===== config.mk =====
export PLATFORM = asap7
export DESIGN_NAME = lfsr_range_rng
export DESIGN_NICKNAME = d
export VERILOG_FILES = /design/src/rtl/lfsr_range_rng.sv
export SDC_FILE = /design/constraint.sdc
export NUM_CORES = 1
export LEC_CHECK = 0
export ABC_CLOCK_PERIOD_IN_PS = 290
export BUFFER_PORTS_ARGS = -buffer_cell BUFx3_ASAP7_75t_R
export CAP_MARGIN = 25
export CORE_MARGIN = 1
export CORE_UTILIZATION = 40
export CORNER = TC
export DETAILED_ROUTE_END_ITERATION = 8
export GPL_TIMING_DRIVEN = 1
export PLACE_DENSITY = 0.63
export SYNTH_ARGS = -nofsm -noshare
export SYNTH_HDL_FRONTEND = slang
export SYNTH_SLANG_ARGS = --single-unit

===== constraint.sdc =====
# times in ps, capacitances in fF
create_clock -name clk -period 290 [get_ports clk]
set_input_delay 14.5 -clock clk [delete_from_list [all_inputs] [get_ports clk]]
set_output_delay 14.5 -clock clk [all_outputs]
set_load 1 [all_outputs]

===== src/rtl/lfsr_range_rng.sv =====
// lfsr_range_rng: free-running Fibonacci LFSR with seed load, plus a request/valid
// draw port returning a uniform index in [0, RANGE-1] via rejection sampling.
module lfsr_range_rng #(
  parameter int               WIDTH        = 8,
  parameter int               RANGE        = 6,
  // Derived index width; do not override.
  parameter int               OUT_W        = (RANGE > 1) ? $clog2(RANGE) : 1,
  parameter logic [WIDTH-1:0] SEED_DEFAULT = WIDTH'(8'hA5),
  parameter int               MAX_TRIES    = 8,
  parameter bit               NO_REPEAT    = 1'b0
) (
  input  logic             clk,
  input  logic             rst,
  input  logic [WIDTH-1:0] seed,
  input  logic             seed_load,
  input  logic             req,
  output logic             rnd_valid,
  output logic [OUT_W-1:0] rnd_idx,
  output logic             busy,
  output logic [WIDTH-1:0] lfsr_q
);

  // Parameter legality is enforced at elaboration time.
  generate
    if (WIDTH != 8 && WIDTH != 16 && WIDTH != 24 && WIDTH != 32) begin : g_bad_width
      $error("lfsr_range_rng: WIDTH must be 8, 16, 24 or 32");
    end
    if (RANGE < 1 || longint'(RANGE) > (longint'(1) << WIDTH)) begin : g_bad_range
      $error("lfsr_range_rng: RANGE must be in [1, 2**WIDTH]");
    end
    if (OUT_W != ((RANGE > 1) ? $clog2(RANGE) : 1)) begin : g_bad_out_w
      $error("lfsr_range_rng: OUT_W is derived and must not be overridden");
    end
    if (SEED_DEFAULT == '0) begin : g_bad_seed
      $error("lfsr_range_rng: SEED_DEFAULT must be nonzero");
    end
    if (MAX_TRIES < 1) begin : g_bad_tries
      $error("lfsr_range_rng: MAX_TRIES must be >= 1");
    end
  endgenerate

  typedef enum logic {
    IDLE,
    DRAW
  } state_t;

  // Maximal-length tap sets as bit masks (tap n -> bit n-1).
  localparam logic [31:0] TAPS_32 =
    (WIDTH == 8)  ? 32'h0000_00B8 :
    (WIDTH == 16) ? 32'h0000_D008 :
    (WIDTH == 24) ? 32'h00E1_0000 :
                    32'h8020_0003;
  localparam logic [WIDTH-1:0] TAP_MASK = TAPS_32[WIDTH-1:0];

  localparam int               TRIES_W   = $clog2(MAX_TRIES + 1);
  localparam logic [TRIES_W-1:0] TRIES_MAX = TRIES_W'(MAX_TRIES);
  localparam logic [OUT_W:0]   RANGE_W   = (OUT_W + 1)'(RANGE);
  localparam logic [OUT_W-1:0] RANGE_LO  = OUT_W'(RANGE);
  localparam logic [OUT_W-1:0] RANGE_M1  = OUT_W'(RANGE - 1);
  localparam bit               NO_REPEAT_EFF = NO_REPEAT && (RANGE > 1);

  state_t               state_q, state_d;
  logic [TRIES_W-1:0]   tries_q, tries_d, tries_now;
  logic [OUT_W-1:0]     cand, idx_d, fallback_idx;
  logic                 out_of_range, is_repeat, reject, exhausted, deliver;
  logic                 last_valid;
  logic [WIDTH-1:0]     lfsr_shift;

  assign lfsr_shift = {lfsr_q[WIDTH-2:0], ^(lfsr_q & TAP_MASK)};

  // A nonzero state on a maximal LFSR never reaches zero; a zero seed is
  // replaced by the default so the register can never lock up.
  // NOTE: sequential state uses non-blocking assignments so every register
  // samples pre-edge values regardless of process ordering.
  always_ff @(posedge clk) begin
    if (rst) begin
      lfsr_q <= SEED_DEFAULT;
    end else if (seed_load) begin
      lfsr_q <= (seed == '0) ? SEED_DEFAULT : seed;
    end else begin
      lfsr_q <= lfsr_shift;
    end
  end

  // Candidate evaluation on the current LFSR value.
  always_comb begin
    cand         = lfsr_q[OUT_W-1:0];
    out_of_range = ({1'b0, cand} >= RANGE_W);
    is_repeat    = NO_REPEAT_EFF && last_valid && (cand == rnd_idx);
    reject       = out_of_range || is_repeat;
    tries_now    = (state_q == IDLE) ? TRIES_W'(1) : tries_q + 1'b1;
    exhausted    = (tries_now == TRIES_MAX);
    // Fallback stays in range: cand < 2*RANGE, and a repeat is already < RANGE.
    if (out_of_range) begin
      fallback_idx = cand - RANGE_LO;
    end else if (cand == RANGE_M1) begin
      fallback_idx = '0;
    end else begin
      fallback_idx = cand + 1'b1;
    end
  end

  // NOTE: every output of this block gets a default first, so no path can
  // leave a variable unassigned and infer a latch.
  always_comb begin
    state_d = state_q;
    tries_d = tries_q;
    deliver = 1'b0;
    idx_d   = cand;
    unique case (state_q)
      IDLE: begin
        if (req && !rnd_valid) begin
          if (!reject) begin
            deliver = 1'b1;
          end else if (exhausted) begin
            deliver = 1'b1;
            idx_d   = fallback_idx;
          end else begin
            state_d = DRAW;
            tries_d = tries_now;
          end
        end
      end
      DRAW: begin
        if (!reject) begin
          deliver = 1'b1;
          state_d = IDLE;
        end else if (exhausted) begin
          deliver = 1'b1;
          idx_d   = fallback_idx;
          state_d = IDLE;
        end else begin
          tries_d = tries_now;
        end
      end
      default: state_d = IDLE;
    endcase
  end

  always_ff @(posedge clk) begin
    if (rst) begin
      state_q    <= IDLE;
      tries_q    <= '0;
      rnd_valid  <= 1'b0;
      rnd_idx    <= '0;
      last_valid <= 1'b0;
    end else begin
      state_q   <= state_d;
      tries_q   <= tries_d;
      rnd_valid <= deliver;
      if (deliver) begin
        rnd_idx    <= idx_d;
        last_valid <= 1'b1;
      end
    end
  end

  assign busy = (state_q == DRAW);

endmodule

==> results.sh, run 1 <==
export IMPL_end_kind="flop"
export IMPL_critPathArrivalTime_ps=263
export IMPL_ys_seq_area_share_pct=40.38
export IMPL_fin_setup_tns_ps=0
export IMPL_period_needed_ps=227.5
export IMPL_rrSetupSlack_ps=62
export IMPL_synth_cell_area_sq_um=12.28
export IMPL_drc=0
export IMPL_whs_endpoint="tries_q[0]"
export IMPL_die_area_sq_um=56.84
export IMPL_yosysTopAreaCell="DFFHQNx1"
export IMPL_synth_top_area_share_pct=40.38
export IMPL_first_iter_violations=15
export IMPL_grt_pass1_wl_um=364
export IMPL_rsz0062_at_grt="no"
export IMPL_core_area_sq_um=29.74
export IMPL_fin_util_pct=52.99
export IMPL_power_density_nw_per_um2=9363
export IMPL_critical_path_class="reg2reg"
export IMPL_timing_max_cap_violations=0
export IMPL_m2Wirelength_um=97
export IMPL_grt_pass1_vias=872
export IMPL_crit_required_ps=325
export IMPL_clock_sinks=17
export IMPL_vias=887
export IMPL_irDropWorstVdd_mv=4.321
export IMPL_ant_nets=0
export IMPL_port_buffers=24
export IMPL_hold_viol=0
export IMPL_clock_latency_ps=44
export IMPL_cts_tree="built"
export IMPL_globalRouteTotalUtil_pct=4.972
export IMPL_period_share_pct=78.45
export IMPL_power_switching_uw=39.95
export IMPL_fill_cells=156
export IMPL_multi_input_area_sq_um=6.051
export IMPL_wl_per_cell_um=1.327
export IMPL_fin_area_sq_um=15.76
export IMPL_ys_ff_latch=17
export IMPL_gp_congestion=0.4854
export IMPL_skew_ps=2.755
export IMPL_timing_hold_ws_ps=5.504
export IMPL_wl_m3_um=92
export IMPL_viasPerCell=5.376
export IMPL_tightest_slew_ps=127.8
export IMPL_hold_class="in2reg"
export IMPL_clk_path_buf_depth=2
export IMPL_fin_cells=165
export IMPL_setup_violations=0
export IMPL_power_internal_uw=107.6
export IMPL_drive_gt1_share_pct=40.80
export IMPL_root_buffer="BUFx2"
export IMPL_r2r_cells=4
export IMPL_fp_row_count=20
export IMPL_grt_max_degree=17
export IMPL_diodes=0
export IMPL_numCtsBuffers=3
export IMPL_comb_power_share_pct=23.2
export IMPL_cp_num_buf_inv=0
export IMPL_relSlewSlack_pct=60.06
export IMPL_drv_slew=0
export IMPL_critical_path_top_delay_family="compound AO/OA/AOI/OAI gates"
export IMPL_clk_pin_slew_ps=29
export IMPL_dp_cells=155
export IMPL_cp_cell_sequence="OR3x1 -> OA31x2 -> OA211x2 -> OAI21x1"
export IMPL_hold_path_depth=3
export IMPL_seq_area_sq_um=4.957
export IMPL_dp_hpwl_um=169.1
export IMPL_start_util_pct=41.27
export IMPL_syn_avg_cell_area_sq_um=0.1266
export IMPL_pwr_share_clk_pct=23.8
export IMPL_max_freq_ghz=4.396
export IMPL_worst_path_max_fanout=10
export IMPL_nets=138
export IMPL_fp_dieW_um=7.539
export IMPL_areaGrowthSynthToFinish_pct=28.39
export IMPL_synth_distinct_cells=24
export IMPL_outcome="finished, final reports clean"
export IMPL_hold_start="rst"
export IMPL_crit_slowest_cell="DFFHQNx1"
export IMPL_setup_worst_path_start_class="flop"
export IMPL_synthCells=97
export IMPL_grt_ovfl_total=0
export IMPL_wl_um=219
export IMPL_rr_endpoint="tries_q[1]"
export IMPL_synthTopCellsByArea="DFFHQNx1, NAND2x1, INVx1"
export IMPL_timing_rr_start="tries_q[0]"
export IMPL_place_area_sq_um=15.03
export IMPL_dr_wl_m4_um=13
export IMPL_syn_num_nets=109
export IMPL_swShare_pct=27.07
export IMPL_h_tree_depth=1
export IMPL_leakagePower_nw=12.79
export IMPL_first_pass_iters=3
export IMPL_ios=25
export IMPL_postCtsSetupBuffers=0
export IMPL_yosysWarningCount=1
export IMPL_slowest_delay_ps=73
export IMPL_pwr_share_seq_pct=53.0
export IMPL_die_h_um=7.539
==> through the flow <==
stage | worst slack (ps) | total power, mW
detailed placement | 60.00 | 0.1143
floorplan | 67.47 | 0.1044
global route | 56.95 | 0.1532
global placement | 63.96 | 0.1141
CTS | 62.37 | 0.1491
finish | 62.50 | 0.1476
==> worst reg2reg max path, stage by stage (launching register included) <==
cell and delay [ps]:
DFFHQNx1 73, OR3x1 41, OA31x2 42, OA211x2 49
OAI21x1 13
==> per-layer routing <==
metal / global-route usage [%] / vias to the layer above / part of all wire [%]
M7: 0 / - / 0
M6: 0 / 0 / 0
M5: 3.451 / 0 / 7.8
M4: 1.797 / 18 / 5.9
M3: 8.361 / 37 / 42
M2: 11.15 / 457 / 44
M1: - / 375 / -
==> power groups by stage <==
stage / Sequential [mW] / Combinational, mW / Clock (mW)
finish: 0.0782 / 0.0342 / 0.0351
global route: 0.0786 / 0.0359 / 0.0387
CTS: 0.0783 / 0.0346 / 0.0361
detailed placement: 0.0812 / 0.0331 / 0
global placement: 0.0811 / 0.0330 / 0
floorplan: 0.0807 / 0.0237 / 0
==> cells by family after synthesis <==
logic type             after synthesis  share of synthesized area (%)
XOR/XNOR                             3                          3.919
flip-flops                          17                          40.38
AND/OR/NAND/NOR                     34                          25.89
buffers and inverters               23                          10.33
AO/OA/AOI/OAI                       20                          19.48
==> cells in the mapped netlist <==
| master | instances |
|---|---|
| AND2x2 | 2 |
| NAND3x1 | 2 |
| OR3x1 | 5 |
| AO21x1 | 6 |
| AO32x1 | 2 |
| OA21x2 | 1 |
| INVx2 | 1 |
| OA211x2 | 6 |
| NOR2x1 | 6 |
| XNOR2x2 | 3 |
| OR2x2 | 3 |
| NAND2x1 | 9 |
| OR4x1 | 2 |
| INVx1 | 16 |
| OA31x2 | 1 |
| BUFx2 | 5 |
| BUFx6f | 1 |
| AOI211x1 | 1 |
| AND3x1 | 4 |
| DFFHQNx1 | 17 |
| AOI221x1 | 1 |
| AND5x1 | 1 |
| OAI21x1 | 1 |
| AOI21x1 | 1 |
==> what timing repair did <==
item	CTS	global route
endpoints found under the hold margin	10	0
resized for setup	0	0
hold buffers	6	0
==> worst max-delay path by stage <==
| stage | start | depth (start not counted) | slack [ps] | end |
|---|---|---|---|---|
| after global placement | tries_q[0] | 4 | 64 | tries_q[1] |
| after global routing | tries_q[0] | 4 | 57 | tries_q[1] |
| after floorplan | tries_q[0] | 5 | 67 | tries_q[1] |
| final | tries_q[0] | 4 | 62 | tries_q[1] |
| after detailed placement | tries_q[0] | 4 | 60 | tries_q[1] |
| after CTS | tries_q[0] | 4 | 62 | tries_q[1] |
==> final cells by class <==
type,instances,share of cell area (%)
clock buffers,4,1.850
inverters,17,4.810
multi-input cells,57,38.39
flip-flops and latches,17,31.45
well taps,40,7.401
repair buffers,30,16.10
==> placed cells by master (no fill, tap or decap) <==
master / instances
BUFx3: 24
DFFHQNx1: 17
INVx1: 16
BUFx2: 10
NAND2x1: 9
NOR2x1: 6
OA211x2: 6
AO21x1: 6
OR3x1: 5
AND3x1: 4
OR2x2: 3
XNOR2x2: 3
OR4x1: 2
NAND3x1: 2
AND2x2: 2
AO32x1: 2
INVx2: 1
AOI21x1: 1
OA31x2: 1
OA21x2: 1
AOI211x1: 1
AND5x1: 1
OAI21x1: 1
AOI221x1: 1
==> sequential cells by signal, summed over array words and instances, names as in the netlist <==
name	cells
busy	1
lfsr_q	8
rnd_idx	3
rnd_valid	1
tries_q	4
Note: power is estimated with default switching activity, not from simulation.
==> run 2: changes to the inputs <==
--- a/config.mk
+++ b/config.mk
@@ -5,7 +5,7 @@
 export SDC_FILE = /design/constraint.sdc
 export NUM_CORES = 1
 export LEC_CHECK = 0
-export ABC_CLOCK_PERIOD_IN_PS = 290
+export ABC_CLOCK_PERIOD_IN_PS = 210
 export BUFFER_PORTS_ARGS = -buffer_cell BUFx3_ASAP7_75t_R
 export CAP_MARGIN = 25
 export CORE_MARGIN = 1
==> constraint.sdc (replaced) <==
# times in ps, capacitances in fF
create_clock -name clk -period 210 [get_ports clk]
set_input_delay 10.5 -clock clk [delete_from_list [all_inputs] [get_ports clk]]
set_output_delay 10.5 -clock clk [all_outputs]
set_load 1 [all_outputs]
==> results.sh, run 2 (synthesized netlist as in run 1, its figures left out) <==
export IMPL_outcome="finished, final reports clean"
export IMPL_diodes=0
export IMPL_h_tree_depth=1
export IMPL_fin_util_pct=56.37
export IMPL_fill_cells=172
export IMPL_cp_cell_sequence="OR3x1 -> OA31x2 -> OA211x2 -> OAI21x1"
export IMPL_ios=25
export IMPL_power_density_nw_per_um2=12570
export IMPL_die_area_sq_um=56.84
export IMPL_nets=148
export IMPL_fp_dieW_um=7.539
export IMPL_layout_common_cells="BUFx3, DFFHQNx1, INVx1"
export IMPL_drv_slew=0
export IMPL_rsz0062_at_grt="no"
export IMPL_place_ws_ps=-0.1486
export IMPL_multi_input_area_sq_um=6.269
export IMPL_end_kind="flop"
export IMPL_critPathArrivalTime_ps=238
export IMPL_hold_viol=0
export IMPL_largest_reg_flops=8
export IMPL_m2Wirelength_um=101
export IMPL_irDropWorstVdd_mv=5.111
export IMPL_period_needed_ps=203.0
export IMPL_period_share_pct=96.65
export IMPL_rrSetupSlack_ps=7
export IMPL_ant_nets=0
export IMPL_setup_worst_path_start_class="flop"
export IMPL_dp_hpwl_um=180.8
export IMPL_timing_max_cap_violations=0
export IMPL_slowest_delay_ps=62
export IMPL_clk_path_buf_depth=2
export IMPL_first_iter_violations=44
export IMPL_viasPerCell=5.429
export IMPL_clock_latency_ps=45
export IMPL_tightest_slew_ps=130.8
export IMPL_seq_area_sq_um=4.957
export IMPL_clock_sinks=17
export IMPL_first_pass_iters=2
export IMPL_port_buffers=24
export IMPL_final_common_cell="BUFx3"
export IMPL_skew_ps=3.946
export IMPL_drc=0
export IMPL_critical_path_class="reg2reg"
export IMPL_grt_ovfl_total=0
export IMPL_wl_per_cell_um=1.360
export IMPL_drive_gt1_share_pct=45.19
export IMPL_grt_max_degree=17
export IMPL_numCtsBuffers=3
export IMPL_max_freq_ghz=4.927
export IMPL_worst_path_max_fanout=5
export IMPL_die_h_um=7.539
export IMPL_cts_resized=0
export IMPL_globalRouteTotalUtil_pct=5.360
export IMPL_relSlewSlack_pct=59.13
export IMPL_grt_pass1_vias=947
export IMPL_root_buffer="BUFx2"
export IMPL_largestRegisters="lfsr_q x8, tries_q x4, rnd_idx x3"
export IMPL_hold_class="in2reg"
export IMPL_leakagePower_nw=14.32
export IMPL_vias=950
export IMPL_crit_slowest_cell="DFFHQNx1"
export IMPL_core_area_sq_um=29.74
export IMPL_cts_tree="built"
export IMPL_postLayoutSetupSlackWorst_ps=7.042
export IMPL_wl_m3_um=103
export IMPL_setup_violations=0
export IMPL_crit_required_ps=245
export IMPL_dr_wl_m4_um=15
export IMPL_wl_um=238
export IMPL_gp_congestion=0.4876
export IMPL_fin_setup_tns_ps=0
export IMPL_areaGrowthSynthToFinish_pct=36.58
export IMPL_critical_path_top_delay_family="compound AO/OA/AOI/OAI gates"
export IMPL_start_util_pct=41.27
export IMPL_top_register="lfsr_q"
export IMPL_clk_pin_slew_ps=30
export IMPL_grt_pass1_wl_um=397
export IMPL_fp_row_count=20
export IMPL_cp_num_buf_inv=0
run 2: worst paths after layout:
kind | endpoint | depth (start not counted) | start
setup / recovery | tries_q[1] | 4 | tries_q[2]
hold / removal | tries_q[0] | 3 | rst
hold reg to reg | rnd_idx[0] | 1 | lfsr_q[0]
setup reg to reg | tries_q[1] | 4 | tries_q[2]
run 2: power breakdown:
part | switching [mW] | internal (mW) | total (mW)
combinational | 0.0227 | 0.0308 | 0.0535
clock | 0.0310 | 0.0195 | 0.0505
sequential | 0.00472 | 0.102 | 0.107
run 2: stage by stage:
step,hold slack (ps),area (sq um),std cells,power (mW)
global placement,34.01,15.73,163,0.1616
detailed placement,34.04,15.73,163,0.1619
CTS,0.4751,16.46,173,0.2096
floorplan,29.90,12.28,97,0.1442
finish,0.3059,16.77,175,0.2108
global route,0.7105,16.77,175,0.2164
run 2: timing repair:
| action | in CTS | in global routing |
|---|---|---|
| endpoints found under the hold margin | 11 | 0 |
| hold buffers | 6 | 0 |
| setup buffers | 0 | 1 |
| endpoints found under the setup margin | 0 | 1 |
run 2: per-layer routing:
| metal | global-route usage [%] | vias up | share of wire (%) |
|---|---|---|---|
| M3 | 9.399 | 48 | 43 |
| M5 | 2.937 | 0 | 7.1 |
| M6 | 0 | 0 | 0 |
| M7 | 0 | - | 0 |
| M4 | 1.797 | 18 | 6.3 |
| M2 | 12.39 | 486 | 42 |
| M1 | - | 398 | - |
run 2: worst reg2reg max path, stage by stage (launching register included):
cell and delay (ps):
DFFHQNx1 62, OR3x1 42, OA31x2 36, OA211x2 42
OAI21x1 12
run 2: final cells by class:
| type | instances | share of cell area, % |
|---|---|---|
| multi-input cells | 58 | 37.39 |
| clock buffers | 4 | 1.739 |
| repair buffers | 39 | 19.83 |
| well taps | 40 | 6.957 |
| inverters | 17 | 4.522 |
| flip-flops and latches | 17 | 29.57 |
==> run 3: changes to the inputs <==
--- a/config.mk
+++ b/config.mk
@@ -11,6 +11,7 @@
 export CORE_MARGIN = 1
 export CORE_UTILIZATION = 40
 export CORNER = TC
+export CTS_BUF_LIST = BUFx4_ASAP7_75t_R BUFx8_ASAP7_75t_R
 export DETAILED_ROUTE_END_ITERATION = 8
 export GPL_TIMING_DRIVEN = 1
 export PLACE_DENSITY = 0.63
==> results.sh, run 3 (synthesized netlist as in run 1, its figures left out) <==
export IMPL_crit_slowest_cell="DFFHQNx1"
export IMPL_max_freq_ghz=4.875
export IMPL_root_buffer="BUFx4"
export IMPL_hold_class="in2reg"
export IMPL_vias=930
export IMPL_grt_max_degree=17
export IMPL_fp_dieW_um=7.539
export IMPL_fin_setup_tns_ps=0
export IMPL_fin_area_sq_um=16.66
export IMPL_cp_cell_sequence="OR3x1 -> OA31x2 -> OA211x2 -> OAI21x1"
export IMPL_timing_hold_ws_ps=1.423
export IMPL_numCtsBuffers=3
export IMPL_use_m3_pct=9.563
export IMPL_grt_use_m4_pct=1.797
export IMPL_relSlewSlack_pct=59.18
export IMPL_die_h_um=7.539
export IMPL_grt_ovfl_total=0
export IMPL_clk_pin_slew_ps=21
export IMPL_total_power_uw=224.6
export IMPL_diodes=0
export IMPL_critical_path_class="reg2reg"
export IMPL_largest_reg_flops=8
export IMPL_ios=25
export IMPL_drc=0
export IMPL_clk_path_buf_depth=2
export IMPL_wl_per_cell_um=1.351
export IMPL_tightest_slew_ps=130.6
export IMPL_rrSetupSlack_ps=5
export IMPL_fp_row_count=20
export IMPL_startpoint="tries_q[2]"
export IMPL_grt_pass1_wl_um=401
export IMPL_grt_most_used_layer="M2"
export IMPL_first_pass_iters=2
export IMPL_clock_sinks=17
export IMPL_end_kind="flop"
export IMPL_irDropWorstVdd_mv=5.537
export IMPL_setup_worst_path_start_class="flop"
export IMPL_start_util_pct=41.27
export IMPL_timing_rr_start="tries_q[2]"
export IMPL_dp_cells=163
export IMPL_die_area_sq_um=56.84
export IMPL_rsz0062_at_grt="no"
export IMPL_drive_gt1_share_pct=44.78
export IMPL_h_tree_depth=1
export IMPL_outcome="finished, final reports clean"
export IMPL_top_register="lfsr_q"
export IMPL_critPathArrivalTime_ps=246
export IMPL_period_needed_ps=205.1
export IMPL_globalRouteTotalUtil_pct=5.435
export IMPL_final_common_cell="BUFx3"
export IMPL_crit_required_ps=250
export IMPL_gp_congestion=0.4876
export IMPL_place_area_sq_um=15.73
export IMPL_fin_cells=174
export IMPL_skew_ps=2.797
export IMPL_viasPerCell=5.345
export IMPL_ant_nets=0
export IMPL_cp_num_buf_inv=0
export IMPL_use_m2_pct=12.58
export IMPL_fill_cells=173
export IMPL_critical_path_top_delay_family="compound AO/OA/AOI/OAI gates"
export IMPL_cts_tree="built"
export IMPL_hold_start="req"
export IMPL_wl_um=235
export IMPL_layout_common_cells="BUFx3, DFFHQNx1, INVx1"
export IMPL_period_share_pct=97.68
export IMPL_setup_violations=0
export IMPL_drv_slew=0
export IMPL_power_density_nw_per_um2=13480
export IMPL_grt_pass1_vias=948
export IMPL_dp_hpwl_um=180.8
export IMPL_cts_resized=0
export IMPL_largestRegisters="lfsr_q x8, tries_q x4, rnd_idx x3"
export IMPL_timing_max_cap_violations=0
export IMPL_first_iter_violations=52
export IMPL_hold_viol=0
export IMPL_worst_path_max_fanout=9
export IMPL_clock_latency_ps=51
export IMPL_leakagePower_nw=14.41
export IMPL_nets=147
export IMPL_core_area_sq_um=29.74
export IMPL_port_buffers=24
export IMPL_areaGrowthSynthToFinish_pct=35.75
export IMPL_slowest_delay_ps=59
==> run 3: cell types whose count changed in the layout (fill, tap and decap cells not counted), sizes merged <==
cell  before  now
OA31       2    1
==> run 3: what timing repair did <==
action                                  in CTS  in global routing
hold endpoints to repair                    12                  0
hold buffers                                 6                  0
endpoints found under the setup margin       0                  1
setup buffers                                0                  1
==> run 3: path summary, 6_finish.rpt <==
kind,to,depth (start not counted)
hold reg to reg,rnd_idx[0],1
setup / recovery,tries_q[1],4
hold / removal,rnd_idx[0],4
setup reg to reg,tries_q[1],4
==> run 3: per-layer routing <==
layer / up-vias / wire (um)
M1: 393 / -
M2: 476 / 102
M3: 43 / 102
M4: 18 / 12
M5: 0 / 17
M6: 0 / 0
M7: - / 0
==> run 3: per-stage QoR <==
step | worst slack (ps) | util, %
after detailed placement | -0.1486 | 52.89
final | 4.870 | 56.03
after global placement | 3.109 | 52.89
after global routing | 0.3847 | 56.03
after CTS | 3.080 | 55.74
after floorplan | -9.902 | -
==> run 3: power breakdown <==
| part | switching [mW] | total (mW) | leakage, nW | internal (mW) |
|---|---|---|---|---|
| Clock | 0.0305 | 0.0648 | 0.477 | 0.0343 |
| Sequential | 0.00465 | 0.107 | 3.81 | 0.102 |
| Combinational | 0.0225 | 0.0527 | 10.1 | 0.0302 |
==> run 3: area by class of cell <==
| class | count | area (sq um) | area share (%) |
|---|---|---|---|
| clock buffers | 4 | 0.4082 | 2.450 |
| flip-flops and latches | 17 | 4.957 | 29.75 |
| multi-input cells | 57 | 6.051 | 36.31 |
| well taps | 40 | 1.166 | 6.999 |
| repair buffers | 39 | 3.324 | 19.95 |
| inverters | 17 | 0.7582 | 4.549 |
==> run 3: tightest hold or removal path, stage by stage <==
cell	delay, ps
BUFx3	13
AOI21x1	12
NOR2x1	13
AOI211x1	17
